The PDK used here is IHP SG13G2 with a modified .lib file: the timing, capacitance and power values were changed, while the .lef, .gds and wire RC files are unchanged. All results below are for the modified .lib, and differ from what the original PDK gives.

File: config.mk
export PLATFORM = ihp-sg13g2
export DESIGN_NAME = sb_repair_msg_handler_flat
export DESIGN_NICKNAME = d
export VERILOG_FILES = /design/src/rtl/sb_repair_msg_handler_if.sv /design/src/rtl/sb_repair_msg_handler.sv /design/src/flat_wrapper.sv
export SDC_FILE = /design/constraint.sdc
export NUM_CORES = 1
export LEC_CHECK = 0
export BUFFER_PORTS_ARGS = -buffer_cell sg13g2_buf_4
export CAP_MARGIN = 20
export CORE_AREA = 18 18 182 104
export DETAILED_ROUTE_END_ITERATION = 8
export DIE_AREA = 0 0 200 122
export LIB_FILES = /design/modified/sg13g2_stdcell_typ_1p20V_25C.lib
export PLACE_DENSITY_LB_ADDON = 0.08
export SLEW_MARGIN = 20
export SYNTH_ARGS = -nofsm -noshare
export SYNTH_HDL_FRONTEND = slang
export SYNTH_SLANG_ARGS = --single-unit
File: constraint.sdc
create_clock -name clk -period 1.3 [get_ports clk]
set_input_delay 0.13 -clock clk [delete_from_list [all_inputs] [get_ports clk]]
set_output_delay 0.13 -clock clk [all_outputs]
set_load 0.005 [all_outputs]
File: src/rtl/sb_repair_msg_handler_if.sv
// Sideband repair message handler bus.
// Groups the REPAIR request side, the sideband transmitter handshake, the
// sideband receive path and the status pulses of sb_repair_msg_handler.
//   master : drives requests/ready/rx packets, observes results (REPAIR + sideband side)
//   slave  : the handler itself
interface sb_repair_msg_handler_if;
    logic        i_valid;
    logic [3:0]  i_sideband_message;
    logic [2:0]  i_sideband_data_lanes_encoding;
    logic        o_busy;
    logic [23:0] o_sb_tx_pkt;
    logic        o_sb_tx_valid;
    logic        i_sb_tx_ready;
    logic [23:0] i_sb_rx_pkt;
    logic        i_sb_rx_valid;
    logic [3:0]  o_rx_sideband_message;
    logic [2:0]  o_rx_data_lanes_encoding;
    logic        o_rx_msg_valid;
    logic        o_err;
    logic        o_timeout;

    modport master (
        output i_valid, i_sideband_message, i_sideband_data_lanes_encoding,
        output i_sb_tx_ready, i_sb_rx_pkt, i_sb_rx_valid,
        input  o_busy, o_sb_tx_pkt, o_sb_tx_valid,
        input  o_rx_sideband_message, o_rx_data_lanes_encoding, o_rx_msg_valid,
        input  o_err, o_timeout
    );

    modport slave (
        input  i_valid, i_sideband_message, i_sideband_data_lanes_encoding,
        input  i_sb_tx_ready, i_sb_rx_pkt, i_sb_rx_valid,
        output o_busy, o_sb_tx_pkt, o_sb_tx_valid,
        output o_rx_sideband_message, o_rx_data_lanes_encoding, o_rx_msg_valid,
        output o_err, o_timeout
    );
endinterface

File: src/rtl/sb_repair_msg_handler.sv
// MBTRAIN REPAIR sideband message handler.
// Encodes REPAIR message code + lane encoding into 24-bit sideband packets
// ({4'hB, code, 13'b0, lanes}), holds them until the sideband transmitter
// accepts (or a timeout expires), and decodes received packets back into
// code + lane encoding with a one-cycle valid pulse.
// Ports:
//   clk    : clock
//   rst_n  : synchronous active-low reset
//   i_en   : block enable; low returns everything to reset state next edge
//   bus    : sb_repair_msg_handler_if.slave (request, tx handshake, rx, status)
module sb_repair_msg_handler #(
    parameter int unsigned TIMEOUT_CYCLES = 1023
) (
    input  logic                    clk,
    input  logic                    rst_n,
    input  logic                    i_en,
    sb_repair_msg_handler_if.slave  bus
);

    typedef enum logic {
        IDLE,
        SEND
    } state_e;

    localparam logic [3:0]  PKT_HDR   = 4'hB;
    localparam logic [15:0] CNT_LIMIT = 16'(TIMEOUT_CYCLES);

    state_e      state_q, state_d;
    logic [15:0] cnt_q, cnt_d;
    logic [23:0] pkt_q, pkt_d;
    logic        err_q, err_d;
    logic        timeout_q, timeout_d;
    logic [3:0]  rx_msg_q, rx_msg_d;
    logic [2:0]  rx_lanes_q, rx_lanes_d;
    logic        rx_vld_q, rx_vld_d;

    logic        tx_err;
    logic        rx_err;
    logic        rx_legal;

    function automatic logic code_legal(input logic [3:0] code);
        return (code >= 4'd1) && (code <= 4'd6);
    endfunction

    assign rx_legal = (bus.i_sb_rx_pkt[23:20] == PKT_HDR)
                   && code_legal(bus.i_sb_rx_pkt[19:16])
                   && (bus.i_sb_rx_pkt[15:3] == '0);

    always_comb begin
        state_d    = state_q;
        cnt_d      = cnt_q;
        pkt_d      = pkt_q;
        timeout_d  = 1'b0;
        rx_msg_d   = rx_msg_q;
        rx_lanes_d = rx_lanes_q;
        rx_vld_d   = 1'b0;
        tx_err     = 1'b0;
        rx_err     = 1'b0;

        if (!i_en) begin
            state_d    = IDLE;
            cnt_d      = '0;
            pkt_d      = '0;
            rx_msg_d   = '0;
            rx_lanes_d = '0;
        end else begin
            unique case (state_q)
                IDLE: begin
                    if (bus.i_valid) begin
                        if (code_legal(bus.i_sideband_message)) begin
                            state_d = SEND;
                            cnt_d   = '0;
                            pkt_d   = {PKT_HDR, bus.i_sideband_message, 13'd0,
                                       bus.i_sideband_data_lanes_encoding};
                        end else begin
                            tx_err = 1'b1;
                        end
                    end
                end
                SEND: begin
                    // Ready wins over the limit when both land in the same cycle.
                    if (bus.i_sb_tx_ready) begin
                        state_d = IDLE;
                        cnt_d   = '0;
                    end else if (cnt_q == CNT_LIMIT) begin
                        state_d   = IDLE;
                        cnt_d     = '0;
                        timeout_d = 1'b1;
                    end else begin
                        cnt_d = cnt_q + 16'd1;
                    end
                end
                default: state_d = IDLE;
            endcase

            if (bus.i_sb_rx_valid) begin
                if (rx_legal) begin
                    rx_msg_d   = bus.i_sb_rx_pkt[19:16];
                    rx_lanes_d = bus.i_sb_rx_pkt[2:0];
                    rx_vld_d   = 1'b1;
                end else begin
                    rx_err = 1'b1;
                end
            end
        end

        // A tx and an rx error in the same cycle merge into one pulse.
        err_d = tx_err | rx_err;
    end

    always_ff @(posedge clk) begin
        if (!rst_n) begin
            state_q    <= IDLE;
            cnt_q      <= '0;
            pkt_q      <= '0;
            err_q      <= 1'b0;
            timeout_q  <= 1'b0;
            rx_msg_q   <= '0;
            rx_lanes_q <= '0;
            rx_vld_q   <= 1'b0;
        end else begin
            state_q    <= state_d;
            cnt_q      <= cnt_d;
            pkt_q      <= pkt_d;
            err_q      <= err_d;
            timeout_q  <= timeout_d;
            rx_msg_q   <= rx_msg_d;
            rx_lanes_q <= rx_lanes_d;
            rx_vld_q   <= rx_vld_d;
        end
    end

    assign bus.o_busy                   = (state_q == SEND);
    assign bus.o_sb_tx_valid            = (state_q == SEND);
    assign bus.o_sb_tx_pkt              = pkt_q;
    assign bus.o_err                    = err_q;
    assign bus.o_timeout                = timeout_q;
    assign bus.o_rx_sideband_message    = rx_msg_q;
    assign bus.o_rx_data_lanes_encoding = rx_lanes_q;
    assign bus.o_rx_msg_valid           = rx_vld_q;

endmodule

File: src/flat_wrapper.sv
// flat-port wrapper written by rule: the top's interface ports become plain ports
module sb_repair_msg_handler_flat 
#(
    parameter int unsigned TIMEOUT_CYCLES = 1023
)
  (clk, rst_n, i_en, bus_i_valid, bus_i_sideband_message, bus_i_sideband_data_lanes_encoding, bus_i_sb_tx_ready, bus_i_sb_rx_pkt, bus_i_sb_rx_valid, bus_o_busy, bus_o_sb_tx_pkt, bus_o_sb_tx_valid, bus_o_rx_sideband_message, bus_o_rx_data_lanes_encoding, bus_o_rx_msg_valid, bus_o_err, bus_o_timeout);
  sb_repair_msg_handler_if bus_i ();
  input  logic clk;
  input  logic rst_n;
  input  logic i_en;
  input wire logic [$bits(bus_i.i_valid)-1:0] bus_i_valid;
  input wire logic [$bits(bus_i.i_sideband_message)-1:0] bus_i_sideband_message;
  input wire logic [$bits(bus_i.i_sideband_data_lanes_encoding)-1:0] bus_i_sideband_data_lanes_encoding;
  input wire logic [$bits(bus_i.i_sb_tx_ready)-1:0] bus_i_sb_tx_ready;
  input wire logic [$bits(bus_i.i_sb_rx_pkt)-1:0] bus_i_sb_rx_pkt;
  input wire logic [$bits(bus_i.i_sb_rx_valid)-1:0] bus_i_sb_rx_valid;
  output wire logic [$bits(bus_i.o_busy)-1:0] bus_o_busy;
  output wire logic [$bits(bus_i.o_sb_tx_pkt)-1:0] bus_o_sb_tx_pkt;
  output wire logic [$bits(bus_i.o_sb_tx_valid)-1:0] bus_o_sb_tx_valid;
  output wire logic [$bits(bus_i.o_rx_sideband_message)-1:0] bus_o_rx_sideband_message;
  output wire logic [$bits(bus_i.o_rx_data_lanes_encoding)-1:0] bus_o_rx_data_lanes_encoding;
  output wire logic [$bits(bus_i.o_rx_msg_valid)-1:0] bus_o_rx_msg_valid;
  output wire logic [$bits(bus_i.o_err)-1:0] bus_o_err;
  output wire logic [$bits(bus_i.o_timeout)-1:0] bus_o_timeout;
  assign bus_i.i_valid = bus_i_valid;
  assign bus_i.i_sideband_message = bus_i_sideband_message;
  assign bus_i.i_sideband_data_lanes_encoding = bus_i_sideband_data_lanes_encoding;
  assign bus_i.i_sb_tx_ready = bus_i_sb_tx_ready;
  assign bus_i.i_sb_rx_pkt = bus_i_sb_rx_pkt;
  assign bus_i.i_sb_rx_valid = bus_i_sb_rx_valid;
  assign bus_o_busy = bus_i.o_busy;
  assign bus_o_sb_tx_pkt = bus_i.o_sb_tx_pkt;
  assign bus_o_sb_tx_valid = bus_i.o_sb_tx_valid;
  assign bus_o_rx_sideband_message = bus_i.o_rx_sideband_message;
  assign bus_o_rx_data_lanes_encoding = bus_i.o_rx_data_lanes_encoding;
  assign bus_o_rx_msg_valid = bus_i.o_rx_msg_valid;
  assign bus_o_err = bus_i.o_err;
  assign bus_o_timeout = bus_i.o_timeout;
  sb_repair_msg_handler #(.TIMEOUT_CYCLES(TIMEOUT_CYCLES)) u_core (.clk(clk), .rst_n(rst_n), .i_en(i_en), .bus(bus_i));
endmodule
File: ihp-sg13g2_excerpts/config.mk
# From ihp-sg13g2/config.mk (excerpt)
# A value set with ?= is a default, which the design's own settings replace.
export DONT_USE_CELLS += \
sg13g2_lgcp_1 \
sg13g2_sighold \
sg13g2_slgcp_1 \
sg13g2_dfrbp_2
export CORE_MARGIN ?= 17.5
export PLACE_DENSITY ?= 0.65
export MIN_ROUTING_LAYER    ?= Metal2
export MAX_ROUTING_LAYER    ?= Metal5
File: ihp-sg13g2_excerpts/tech.lef
# From ihp-sg13g2/lef/sg13g2_tech.lef (excerpt)
LAYER Metal1
  TYPE ROUTING ;
  DIRECTION HORIZONTAL ;
  PITCH 0.42 ;
  WIDTH 0.16 ;
END Metal1
LAYER Metal2
  TYPE ROUTING ;
  DIRECTION VERTICAL ;
  PITCH 0.48 ;
  WIDTH 0.20 ;
END Metal2
LAYER Metal3
  TYPE ROUTING ;
  DIRECTION HORIZONTAL ;
  PITCH 0.42 ;
  WIDTH 0.20 ;
END Metal3
LAYER Metal4
  TYPE ROUTING ;
  DIRECTION VERTICAL ;
  PITCH 0.48 ;
  WIDTH 0.20 ;
END Metal4
LAYER Metal5
  TYPE ROUTING ;
  DIRECTION HORIZONTAL ;
  PITCH 0.42 ;
  WIDTH 0.20 ;
END Metal5
# From ihp-sg13g2/lef/sg13g2_stdcell.lef (excerpt)
SITE CoreSite
  CLASS CORE ;
  SIZE 0.48 BY 3.78 ;
END CoreSite
File: ihp-sg13g2_excerpts/setRC.tcl
# From ihp-sg13g2/setRC.tcl (excerpt)
# Resistance in kohm and capacitance in pF, per um of wire. Final timing uses extracted values instead.
set_layer_rc -layer Metal2 -resistance 2.53519E-03 -capacitance 1.69121E-04
set_layer_rc -layer Metal3 -resistance 1.54329E-03 -capacitance 1.82832E-04
set_layer_rc -layer Metal4 -resistance 6.31424E-04 -capacitance 1.66454E-04
set_layer_rc -layer Metal5 -resistance 6.84051E-04 -capacitance 8.57431E-05
set_wire_rc -signal -resistance 2.07259E-03 -capacitance 1.73072E-04
set_wire_rc -clock -resistance 2.48603E-03 -capacitance 1.44812E-04
File: ihp-sg13g2_excerpts/modified/cells.lib
/* modified .lib: these are not the original PDK's values */
/* An excerpt, not the whole library; the values are the modified ones that the flow read. Cells:
   for some kinds of gate, the type with the most total area after synthesis of run 1. Some cells of
   the worst setup path after synthesis of run 1 are included. Delay tables are given for some arcs
   of that path, cut to the rows and columns near its slews and loads. Further tables are examples,
   with their first few index points only. Everything else is left out. */
/* /design/modified/sg13g2_stdcell_typ_1p20V_25C.lib (modified) */
library (sg13g2_stdcell_typ_1p20V_25C) {
  delay_model : table_lookup;
  capacitive_load_unit (1,pf);
  leakage_power_unit : "1pW";
  time_unit : "1ns";
  voltage_unit : "1V";
  nom_voltage : 1.2;
  power_lut_template (POWER_7x7ds1) {
    variable_1 : input_transition_time;
    variable_2 : total_output_net_capacitance;
  }
  lu_table_template (TIMING_DELAY_7x7ds1) {
    variable_1 : input_net_transition;
    variable_2 : total_output_net_capacitance;
  }
  power_lut_template (passive_POWER_7x1ds1) {
    variable_1 : input_transition_time;
  }
  cell (sg13g2_a21oi_1) {
    area : 9.072;
    cell_leakage_power : 49.2251;
    pin (Y) {
      direction : "output";
      function : "!((A1*A2)+B1)";
      timing () {
        related_pin : "A1";
        timing_sense : negative_unate;
        timing_type : combinational;
        cell_rise (TIMING_DELAY_7x7ds1) {
          index_1 ("0.0186, 0.0966");
          index_2 ("0.001, 0.0234");
          values ( \
            "0.0356518, 0.135814", \
            "0.0552123, 0.160483" \
          );
        }
      }
      internal_power () {
        related_pin : "B1";
        rise_power (POWER_7x7ds1) {
          index_1 ("0.0186, 0.0966, 0.174");
          index_2 ("0.001, 0.0234");
          values ( \
            "0.00222683, 0.00267113", \
            "0.0021678, 0.00242401", \
            "0.00232072, 0.002348" \
          );
        }
      }
    }
    pin (A1) {
      direction : "input";
      capacitance : 0.00421949;
    }
    pin (A2) {
      direction : "input";
      capacitance : 0.00426929;
    }
    pin (B1) {
      direction : "input";
      capacitance : 0.00402961;
    }
  }
  cell (sg13g2_and2_1) {
    area : 9.072;
    cell_leakage_power : 88.0704;
    pin (X) {
      direction : "output";
      function : "(A*B)";
      timing () {
        related_pin : "A";
        timing_sense : positive_unate;
        timing_type : combinational;
        cell_fall (TIMING_DELAY_7x7ds1) {
          index_1 ("0.0966, 0.174");
          index_2 ("0.001, 0.0234");
          values ( \
            "0.0944344, 0.154611", \
            "0.116396, 0.178255" \
          );
        }
      }
    }
    pin (A) {
      direction : "input";
      capacitance : 0.00381384;
    }
    pin (B) {
      direction : "input";
      capacitance : 0.00380418;
    }
  }
  cell (sg13g2_and4_1) {
    area : 14.5152;
    pin (X) {
      direction : "output";
      function : "(A*B*C*D)";
      timing () {
        related_pin : "D";
        timing_sense : positive_unate;
        timing_type : combinational;
        cell_fall (TIMING_DELAY_7x7ds1) {
          index_1 ("0.0186, 0.0966");
          index_2 ("0.001, 0.0234, 0.039");
          values ( \
            "0.0792885, 0.142034, 0.179441", \
            "0.121199, 0.184461, 0.221889" \
          );
        }
      }
    }
    pin (A) {
      direction : "input";
      capacitance : 0.00355466;
    }
    pin (B) {
      direction : "input";
      capacitance : 0.00374369;
    }
    pin (C) {
      direction : "input";
      capacitance : 0.00373678;
    }
    pin (D) {
      direction : "input";
      capacitance : 0.00374872;
    }
  }
  cell (sg13g2_buf_1) {
    area : 7.2576;
    cell_leakage_power : 50.7458;
    pin (X) {
      direction : "output";
      function : "A";
      timing () {
        related_pin : "A";
        timing_sense : positive_unate;
        timing_type : combinational;
        cell_fall (TIMING_DELAY_7x7ds1) {
          index_1 ("0.0186, 0.0966");
          index_2 ("0.0234, 0.039");
          values ( \
            "0.096023, 0.127069", \
            "0.126501, 0.157606" \
          );
        }
      }
      internal_power () {
        related_pin : "A";
        rise_power (POWER_7x7ds1) {
          index_1 ("0.0186, 0.0966, 0.174");
          index_2 ("0.001, 0.0234");
          values ( \
            "0.00514298, 0.00551198", \
            "0.00489874, 0.0052012", \
            "0.00493294, 0.00515481" \
          );
        }
      }
    }
    pin (A) {
      direction : "input";
      capacitance : 0.00330455;
    }
  }
  cell (sg13g2_dfrbpq_1) {
    area : 48.9888;
    cell_leakage_power : 270.573;
    pin (Q) {
      direction : "output";
      function : "IQ";
      timing () {
        related_pin : "CLK";
        timing_sense : non_unate;
        timing_type : rising_edge;
        cell_rise (TIMING_DELAY_7x7ds1) {
          index_1 ("0.0186, 0.0966");
          index_2 ("0.039, 0.0648, 0.108");
          values ( \
            "0.24898, 0.316537, 0.428907", \
            "0.284946, 0.352167, 0.464611" \
          );
        }
      }
    }
    pin (CLK) {
      direction : "input";
      capacitance : 0.0034621;
      internal_power () {
        rise_power (passive_POWER_7x1ds1) {
          index_1 ("0.0186, 0.0966, 0.174");
          values ( \
            "0.0159074, 0.0153511, 0.0153891" \
          );
        }
      }
    }
    pin (D) {
      direction : "input";
      capacitance : 0.00177452;
    }
    pin (RESET_B) {
      direction : "input";
      capacitance : 0.00635832;
    }
    ff (IQ,IQN) {
      clear : "RESET_B'";
      clocked_on : "CLK";
      next_state : "D";
    }
  }
  cell (sg13g2_inv_1) {
    area : 5.4432;
    cell_leakage_power : 30.8716;
    pin (Y) {
      direction : "output";
      function : "!(A)";
      timing () {
        related_pin : "A";
        timing_sense : negative_unate;
        timing_type : combinational;
        cell_rise (TIMING_DELAY_7x7ds1) {
          index_1 ("0.0186, 0.0966, 0.174");
          index_2 ("0.001, 0.0234");
          values ( \
            "0.0201534, 0.083199", \
            "0.0390367, 0.124831", \
            "0.0484701, 0.157809" \
          );
        }
      }
    }
    pin (A) {
      direction : "input";
      capacitance : 0.00358431;
    }
  }
  cell (sg13g2_mux2_1) {
    area : 18.144;
    cell_leakage_power : 100.999;
    pin (X) {
      direction : "output";
      function : "(!S*A0)+(S*A1)";
      timing () {
        related_pin : "A1";
        timing_sense : positive_unate;
        timing_type : combinational;
        cell_fall (TIMING_DELAY_7x7ds1) {
          index_1 ("0.0186, 0.0966");
          index_2 ("0.001, 0.0234");
          values ( \
            "0.107663, 0.190662", \
            "0.142829, 0.226925" \
          );
        }
      }
    }
    pin (A0) {
      direction : "input";
      capacitance : 0.00305861;
    }
    pin (A1) {
      direction : "input";
      capacitance : 0.00317307;
    }
    pin (S) {
      direction : "input";
      capacitance : 0.00555534;
    }
  }
  cell (sg13g2_nand2_1) {
    area : 7.2576;
    pin (Y) {
      direction : "output";
      function : "!(A*B)";
      timing () {
        related_pin : "A";
        timing_sense : negative_unate;
        timing_type : combinational;
        cell_fall (TIMING_DELAY_7x7ds1) {
          index_1 ("0.0966, 0.174, 0.3294");
          index_2 ("0.001, 0.0234, 0.039");
          values ( \
            "0.042345, 0.132479, 0.184142", \
            "0.0526182, 0.160958, 0.216152", \
            "0.0666672, 0.205724, 0.270474" \
          );
        }
      }
    }
    pin (A) {
      direction : "input";
      capacitance : 0.00303023;
    }
    pin (B) {
      direction : "input";
      capacitance : 0.00312703;
    }
  }
  cell (sg13g2_nand3_1) {
    area : 9.072;
    cell_leakage_power : 41.8487;
    pin (Y) {
      direction : "output";
      function : "!(A*B*C)";
    }
    pin (A) {
      direction : "input";
      capacitance : 0.00302376;
    }
    pin (B) {
      direction : "input";
      capacitance : 0.00315996;
    }
    pin (C) {
      direction : "input";
      capacitance : 0.00312813;
    }
  }
  cell (sg13g2_nor3_1) {
    area : 9.072;
    cell_leakage_power : 42.7878;
    pin (Y) {
      direction : "output";
      function : "!(A+B+C)";
      timing () {
        related_pin : "A";
        timing_sense : negative_unate;
        timing_type : combinational;
        cell_rise (TIMING_DELAY_7x7ds1) {
          index_1 ("0.0186, 0.0966");
          index_2 ("0.001, 0.0234");
          values ( \
            "0.055272, 0.198433", \
            "0.0736848, 0.218148" \
          );
        }
      }
    }
    pin (A) {
      direction : "input";
      capacitance : 0.00382394;
    }
    pin (B) {
      direction : "input";
      capacitance : 0.00383827;
    }
    pin (C) {
      direction : "input";
      capacitance : 0.00368143;
    }
  }
  cell (sg13g2_o21ai_1) {
    area : 9.072;
    cell_leakage_power : 69.652;
    pin (Y) {
      direction : "output";
      function : "!((A1+A2)*B1)";
      timing () {
        related_pin : "A1";
        timing_sense : negative_unate;
        timing_type : combinational;
        cell_rise (TIMING_DELAY_7x7ds1) {
          index_1 ("0.0186, 0.0966");
          index_2 ("0.001, 0.0234, 0.039");
          values ( \
            "0.0554784, 0.18561, 0.274717", \
            "0.0791391, 0.212507, 0.301848" \
          );
        }
      }
    }
    pin (A1) {
      direction : "input";
      capacitance : 0.003911;
    }
    pin (A2) {
      direction : "input";
      capacitance : 0.0038751;
    }
    pin (B1) {
      direction : "input";
      capacitance : 0.00372317;
    }
  }
  cell (sg13g2_or4_1) {
    area : 14.5152;
    cell_leakage_power : 88.1174;
    pin (X) {
      direction : "output";
      function : "(A+B+C+D)";
      timing () {
        related_pin : "A";
        timing_sense : positive_unate;
        timing_type : combinational;
        cell_rise (TIMING_DELAY_7x7ds1) {
          index_1 ("0.0186, 0.0966");
          index_2 ("0.001, 0.0234, 0.039");
          values ( \
            "0.049987, 0.101521, 0.134218", \
            "0.0818662, 0.133287, 0.165995" \
          );
        }
      }
    }
    pin (A) {
      direction : "input";
      capacitance : 0.00284664;
    }
    pin (B) {
      direction : "input";
      capacitance : 0.00274687;
    }
    pin (C) {
      direction : "input";
      capacitance : 0.00271083;
    }
    pin (D) {
      direction : "input";
      capacitance : 0.00262052;
    }
  }
  cell (sg13g2_tiehi) {
    area : 7.2576;
    cell_leakage_power : 26.7104;
    pin (L_HI) {
      direction : "output";
      function : "1";
    }
  }
}
Results with the modified .lib:
# == Word-level counts from Yosys, hierarchy flattened ==
# Cells that the tools add are included.
# classes
magnitude_cmp,4
add_sub_neg,1
multipliers,0
muxes,19
shifts,0
n_eq_ne,4
n_reduce_logical,11
n_div,0
bitwise_logic,4
# op_table
cell,count
$mux W16,4
$pmux W16 S2,1
$add A16 B1 Y16 const B,1
$eq A16 B10 Y1 const B,1
$logic_not A13 Y1,1
$mux W1,13
$ge A4 B1 Y1 const B,2
$le A4 B3 Y1 const B,2
$reduce_and A2 Y1,3
$reduce_and A3 Y1,2
$eq A4 B4 Y1 const B,1
$logic_and A1 B1 Y1,4
$reduce_or A4 Y1,1
$not A1 Y1,3
$ne A2 B1 Y1 const B,1
$ne A2 B2 Y1 const B,1
$pmux W1 S2,1
$or A1 B1 Y1,1
# word_totals
romBits,0
memories,0
word_cells,51
ram_bits,0
regBits,35
inputBits,37
output_inout_bits,36
latchBits,0

# == Longest topological paths before layout ==
# Gate-level depths: netlist of run 1.
# depth
depth_word,8
mapped_depth,6
depth_no_buf,4

# == Least setup slack after synthesis of run 1 ==
# OpenSTA, ideal clock, no wires.
# synth_timing
path_kind,reg-to-reg
startpoint,register u_core.state_q (netlist: u_core.bus.o_busy)
endpoint,register u_core.cnt_q[10]
setup_ns,0.116
n_path_buf,1
stages_incl_launch_ff,6
required_time_ns,1.184
t_arrival_ns,0.893
setup_slack_ns,0.292
synth_period_minus_slack_ns,1.008
path_cell_list,dfrbpq_1 nand2_1 and2_1 buf_1 and4_1 mux2_1
# synth_via
elab_chain_cells,3
elab_cells_between_ends,5
classes_between,eq/ne (2); mux (1); bitwise (1); reduce/logical (1)
# synth_lines
item,line,rtl
start: declaration,sb_repair_msg_handler.sv:28,"state_e state_q, state_d;"
start signal: assignment,sb_repair_msg_handler.sv:122,state_q <= state_d;
$not A1 Y1 (no line),--,
$ne A2 B1 Y1 (no line) or $ne A2 B2 Y1 (tied branches),--,
$reduce_and A2 Y1 (no line),--,
end signal: assignment,sb_repair_msg_handler.sv:123,cnt_q <= cnt_d;
end: declaration,sb_repair_msg_handler.sv:29,"logic [15:0] cnt_q, cnt_d;"
# Several ways; a longest one is shown, not always the timed one.
# A chain may end at the register's enable or synchronous reset.

# == Final worst setup path of run 1 ==
# layout_timing
startpoint,register u_core.cnt_q[6]
endpoint,register u_core.cnt_q[14]
# layout_via
elab_chain_cells,4
elab_cells_between_ends,5
classes_between,add/sub (1); eq/ne (1); mux (3)
# layout_lines
item,line,rtl
$add A16 B1 Y16 or $eq A16 B10 Y1 (tied branches),"sb_repair_msg_handler.sv:90, sb_repair_msg_handler.sv:85",
$mux W16 *,sb_repair_msg_handler.sv:85,end else if (cnt_q == CNT_LIMIT) begin
$mux W16 *,sb_repair_msg_handler.sv:82,if (bus.i_sb_tx_ready) begin
$pmux W16 S2 *,sb_repair_msg_handler.sv:67,unique case (state_q)
# Mark *: on every way between the ends. The rest lies on a longest branch, timed or not.

# == The excerpt's cells in the synthesized netlist of run 1 ==
# synth_cell_usage
cell,count,total_area_um2
dfrbpq_1,35,1714.6
buf_1,27,196.0
a21oi_1,21,190.5
and2_1,18,163.3
mux2_1,9,163.3
nand3_1,17,154.2
nand2_1,20,145.2
nor3_1,12,108.9
o21ai_1,12,108.9
and4_1,6,87.1
or4_1,6,87.1
inv_1,7,38.1
tiehi,1,7.3
types not in the excerpt (13),46,513.5
all cells,237,3677.8

# == Cell delays on the worst setup path before layout of run 1 ==
# OpenSTA, ideal clock, no wires.
# synth_launch
path_kind,reg-to-reg
launch_clock_arrival_ns,0.0000
# synth_arcs
cell,pins,edges,input_transition_ns,fanout,output_load_pF,cell_delay_ns
dfrbpq_1,CLK to Q,rise to rise,0.0000,12,0.0453,0.2570
nand2_1,A to Y,rise to fall,0.1795,8,0.0267,0.1742
and2_1,A to X,fall to fall,0.1443,1,0.0033,0.1142
buf_1,A to X,fall to fall,0.0270,9,0.0291,0.1106
and4_1,D to X,fall to fall,0.0861,1,0.0031,0.1216
mux2_1,A1 to X,fall to fall,0.0285,1,0.0018,0.1150
# synth_path_end
t_arrival_ns,0.8926
required_time_ns,1.1841
setup_slack_ns,0.2915

Results with the modified .lib:
==> results of run 1 <==
worst max-delay path, cell delays in order, from the launching register on:
cell	delay, ps
dfrbpq_1	220
and4_1	270
nand4_1	210
or3_1	150
a221oi_1	140
cells in the mapped netlist:
master and n:
nor4_2 2, or4_1 6, tielo 1, and3_1 4, nand3b_1 1, nor4_1 9
inv_1 7, nor2_1 2, tiehi 1, nor3_1 12, nand2_1 20, nor2b_1 2
and2_1 18, dfrbpq_1 35, buf_1 27, mux2_1 9, o21ai_1 12, nand3_1 17
or3_1 3, or2_1 1, and4_1 6, a221oi_1 1, nand4_1 14, a21oi_1 21
nand2b_1 3, buf_2 3
cell type report:
cell class              instances  area, um2
fillers                       897       8540
flip-flops and latches         35       1710
multi-input cells             163       1690
repair buffers                 84       1040
tie cells                      49        356
clock buffers                   9        212
inverters                       7       38.1
clock inverters                 5       27.2
routing by layer:
metal	routed length (um)	GRT usage, %	vias to the layer above	part of all wire, %
Metal3	5020	10.9	23	55
Metal1	-	-	1043	-
Metal2	4010	9.63	857	44
Metal4	57	0	2	0.63
Metal5	15	0	-	0.16
final timing paths:
check / start / end / slack (ps)
hold reg to reg: u_core.bus.o_rx_sideband_message[3] / u_core.bus.o_rx_sideband_message[3] / 270
setup / recovery: u_core.cnt_q[6] / u_core.cnt_q[14] / 180
setup reg to reg: u_core.cnt_q[6] / u_core.cnt_q[14] / 180
hold / removal: bus_i_sideband_data_lanes_encoding[0] / u_core.bus.o_sb_tx_pkt[0] / 100
layout by cell type, fill, tap and decap left out, drive strengths merged:
| cell type | n |
|---|---|
| a21oi | 21 |
| a221oi | 1 |
| and2 | 18 |
| and3 | 4 |
| and4 | 6 |
| buf | 93 |
| dfrbpq | 35 |
| inv | 12 |
| mux2 | 9 |
| nand2 | 20 |
| nand2b | 3 |
| nand3 | 17 |
| nand3b | 1 |
| nand4 | 14 |
| nor2 | 2 |
| nor2b | 2 |
| nor3 | 12 |
| nor4 | 11 |
| o21ai | 12 |
| or2 | 1 |
| or3 | 3 |
| or4 | 6 |
| tiehi | 35 |
| tielo | 14 |
power by group through the flow:
stage	Clock [uW]	Combinational, uW	Sequential, uW
global route	931	200	2120
detailed placement	0	179	2140
global placement	0	177	2130
CTS	879	179	2120
finish	849	181	2120
floorplan	0	89.0	2130
state kept, by name, indices dropped and copies added (netlist names):
| register | count |
|---|---|
| u_core.bus.o_busy | 1 |
| u_core.bus.o_err | 1 |
| u_core.bus.o_rx_data_lanes_encoding | 3 |
| u_core.bus.o_rx_msg_valid | 1 |
| u_core.bus.o_rx_sideband_message | 4 |
| u_core.bus.o_sb_tx_pkt | 8 |
| u_core.bus.o_timeout | 1 |
| u_core.cnt_q | 16 |
cells by family after synthesis:
family | Yosys count
and+or+nand+nor | 120
DFF | 35
buffers and inverters | 37
other | 2
muxes | 9
AOI/OAI and AO/OA | 34
through the flow:
step,instance area (um2),std cells
finish,5070,352
global route,5070,352
CTS,5070,352
detailed placement,4830,338
global placement,4830,338
floorplan,4020,284
==> metrics.yaml, run 1 <==
hold_class: "input pin to register"
remaining_drc_errors: 0
hold_depth: 3
area_delta_synth_final_pct: 37.9
synth_seq_cells: 35
layout.nets: 386
postLayoutCoreUtil_pct: 37.3
drt_pass1_iterations: 4
postCtsSetupBuffers: 0
max_freq_ghz: 0.896
synth_xor_area_share_pct: 0
setup_viol: 0
cts_hold_buf: 0
route.vias.total: 1925
synth_top_cell_area_share_pct: 46.6
root_buffer: "buf_8"
critPathKind: "register to register"
clock_skew_ps: 3.70
synth-simple-area-share_pct: 32.9
sequentialPowerShare_pct: 67.3
drv_slew: 0
power.clock.fraction_pct: 27.0
p_per_area_nw_per_um2: 621
grt_use_total_pct: 5.20
htree_num_levels: 3
yosysWarnings: 1
overflow: 0
fin_crit_sh_pct: 85.9
netlist.top_cell.by_area: "dfrbpq_1"
wirelength_um: 9100
grt_max_degree: 9
gp_congestion: 0.546
die-area_um2: 24400
path_clk_slew_ps: 30
power_uw: 3150
ir_drop_mv: 6.13
arrival_ps: 1150
synth_comb_area_leader: "simple AND/OR/NAND/NOR gates"
clkLatencyLatePin_ps: 170
drtIter0Drc: 102
reg2reg_depth: 4
muxShareOfSynthArea_pct: 4.44
core_area_um2: 13600
io_pins: 73
whs_ps: 102
place_hpwl_um: 7520
drive_above_1_share_pct: 20.7
intPower_uw: 2670
cp-end-kind: "register"
antennaDiodeCount: 0
seq_area_frac_synth_pct: 46.6
routed_via_density: 5.47
status: "finished, final reports clean"
ctsResizeCount: 0
rsz0062_at_grt: "false"
synth_area_um2: 3680
synth_area_per_cell_um2: 15.5
grt_antenna_before_repair: 0
io_buffers: 58
maxSlewHeadroom_pct: 89.9
first_global_vias: 2165
combPwrFrac_pct: 5.7
final.min_clock_period_ps: 1120
cts_buffer_depth: 2
grt_pass1_wl_um: 13600
num_rows: 22
p_leak_uw: 0.258
detail_route.wl_per_cell_um: 25.8
worstMarginPinSlew_ps: 254
start_kind: "register"
layout_setup_ws_ps: 184
cts_buffers: 9
synth-compound-area-share_pct: 8.53
synth_area_leaders: "dfrbpq_1 (47%), buf_1 (5.3%), a21oi_1 (5.2%), and2_1 (4.4%), mux2_1 (4.4%)"
required_ps: 1340
p_sw_uw: 482
initial_core_util_pct: 27.0
hold_viol: 0
drv_cap: 0
tns_ps: 0
crit_fanout: 5
tritoncts: "done"
drv_fanout: 0
sw_frac_of_total_pct: 15.3
tap_cells: 0
cts_sinks: 35
syn_inst: 237
antenna_left: 0
pre_cts_ws_ps: 141
yosysUniqueCellTypes: 26
dieWidth_um: 200
die_h_um: 122
(Power assumes the default switching activity.)
==> inputs of run 2 (changes only) <==
==> constraint.sdc (replaced) <==
create_clock -name clk -period 1.1 [get_ports clk]
set_input_delay 0.11 -clock clk [delete_from_list [all_inputs] [get_ports clk]]
set_output_delay 0.11 -clock clk [all_outputs]
set_load 0.005 [all_outputs]
Results with the modified .lib:
==> metrics.yaml, run 2 (synthesis results as in run 1) <==
root_buffer: "buf_8"  # unchanged
routed_via_density: 5.41  # was 5.47
io_buffers: 58  # unchanged
die_h_um: 122  # unchanged
max_freq_ghz: 0.949  # was 0.896 GHz
hold_class: "input pin to register"  # unchanged
crit_fanout: 5  # unchanged
first_global_vias: 2199  # was 2165
num_rows: 22  # unchanged
tritoncts: "done"  # unchanged
overflow: 0  # unchanged
dieWidth_um: 200  # unchanged
remaining_drc_errors: 0  # unchanged
tap_cells: 0  # unchanged
critPathKind: "register to register"  # unchanged
path_clk_slew_ps: 30  # about the same
gr-max-usage-layer: "Metal3"  # unchanged
hold_path_startpoint: "bus_i_sideband_data_lanes_encoding[0]"  # unchanged
cts_buffer_depth: 2  # unchanged
layout_setup_ws_ps: 46.0  # was 184 ps
p_per_area_nw_per_um2: 713  # was 621 nW/um2
drtIter0Drc: 79  # was 102
r2r_start: "u_core.cnt_q[1]"  # was u_core.cnt_q[6]
crit_path_end: "u_core.cnt_q[15]"  # was u_core.cnt_q[14]
start_kind: "register"  # unchanged
drt_pass1_iterations: 4  # unchanged
setup_viol: 0  # unchanged
die-area_um2: 24400  # unchanged
area_delta_synth_final_pct: 42.5  # was 37.9%
p_leak_uw: 0.256  # was 0.258 uW
reg2reg_depth: 5  # was 4
grt_antenna_before_repair: 0  # unchanged
metal2_usage_pct: 9.88  # was 9.63%
rr_endpoint: "u_core.cnt_q[15]"  # was u_core.cnt_q[14]
required_ps: 1160  # was 1340 ps
drive_above_1_share_pct: 21.6  # was 20.7%
drv_fanout: 0  # unchanged
grt_use_metal3_pct: 10.7  # was 10.9%
worstMarginPinSlew_ps: 204  # was 254 ps
initial_core_util_pct: 27.0  # unchanged
ir_drop_mv: 14.4  # was 6.13 mV
grt_pass1_wl_um: 13800  # was 13600 um
postCtsSetupBuffers: 0  # unchanged
pre_cts_ws_ps: 66.2  # was 141 ps
largest_reg_flops: 16  # unchanged
grt_use_total_pct: 5.20  # unchanged
use_metal4_pct: 0  # unchanged
largest_register: "u_core.cnt_q"  # unchanged
startpoint: "u_core.cnt_q[1]"  # was u_core.cnt_q[6]
maxSlewHeadroom_pct: 91.9  # was 89.9%
r2r_slack_ps: 50  # was 180 ps
final_area_um2: 5240  # was 5070 um2
finalNonFillerCells: 365  # was 352
multi_input_comb_area_um2: 1690  # unchanged
wirelength_um: 9100  # about the same
status: "finished, final reports clean"  # unchanged
rsz0062_at_grt: "false"  # unchanged
tns_ps: 0  # unchanged
placed_cells: 351  # was 338
place_hpwl_um: 7480  # was 7520 um
drv_slew: 0  # unchanged
final_cell_mix: "buf_4 (59), tiehi (35), dfrbpq_1 (33)"  # was buf_4 (58), dfrbpq_1 (35), tiehi (35)
ctsResizeCount: 0  # unchanged
drv_cap: 0  # unchanged
cp-end-kind: "register"  # unchanged
clock_skew_ps: 2.98  # was 3.70 ps
cts_sinks: 35  # unchanged
seq_area_um2: 1720  # was 1710 um2
fin_crit_sh_pct: 95.8  # was 85.9%
hold_viol: 0  # unchanged
cts_hold_buf: 0  # unchanged
cts_buffers: 9  # unchanged
arrival_ps: 1120  # was 1150 ps
nFillCells: 881  # was 897
layout_commonest_cell: "buf_4"  # unchanged
core_area_um2: 13600  # unchanged
antennaDiodeCount: 0  # unchanged
gp_congestion: 0.553  # was 0.546
route.vias.total: 1975  # was 1925
clkLatencyLatePin_ps: 170  # about the same
detail_route.wl_per_cell_um: 24.9  # was 25.8 um
final.min_clock_period_ps: 1050  # was 1120 ps
layout.nets: 399  # was 386
grt_max_degree: 9  # unchanged
io_pins: 73  # unchanged
dpl_cell_area_um2: 5000  # was 4830 um2
antenna_left: 0  # unchanged
htree_num_levels: 3  # unchanged
[run 2: cell count changes in the layout (fill, tap and decap cells not counted)]
cell | previous run | this run
dfrbpq_2 | 0 | 2
dfrbpq_1 | 35 | 33
buf_4 | 58 | 59
buf_1 | 22 | 31
buf_8 | 9 | 13
buf_2 | 4 | 3
[run 2: worst min path at each step]
stage,endpoint,slack (ps),depth (start not counted)
after floorplan,u_core.bus.o_sb_tx_pkt[0],200,2
final,u_core.bus.o_sb_tx_pkt[0],80,3
after detailed placement,u_core.bus.o_sb_tx_pkt[0],260,3
after global routing,u_core.bus.o_sb_tx_pkt[1],80,3
after CTS,u_core.bus.o_sb_tx_pkt[0],70,3
after global placement,u_core.bus.o_sb_tx_pkt[0],260,3
[run 2: through the flow]
stage	util, %	hold slack [ps]	total power, uW
6_report	38.5	82.9	3740
4_1_cts	38.5	69.2	3770
3_5_place_dp	36.7	259	2750
3_3_place_gp	36.7	257	2750
2_1_floorplan	-	201	2630
5_1_grt	38.5	75.9	3850
[run 2: worst max-delay path, cell delays in order, from the launching register on]
cell and delay [ps]:
dfrbpq_1 180, buf_1 120, nand4_1 180, nor4_1 220, o21ai_1 90, mux2_1 160
[run 2: area by class of cell]
class / instances / area share, %
Clock inverter: 5 / 0.519
Sequential cell: 35 / 32.8
Clock buffer: 9 / 4.05
Inverter: 7 / 0.727
Timing Repair Buffer: 97 / 22.9
Multi-Input combinational cell: 163 / 32.2
Tie cell: 49 / 6.78
[run 2: report_power, final]
group          switching, uW  internal [uW]  total [uW]
Combinational            122            105         227
Sequential              3.52           2500        2500
Clock                    452            557        1010
Total                    577           3160        3740
[run 2: layer usage]
metal	share of wire, %	wire length, um
Metal2	43	3920
Metal3	56	5090
Metal4	0.98	89
Metal5	0	0
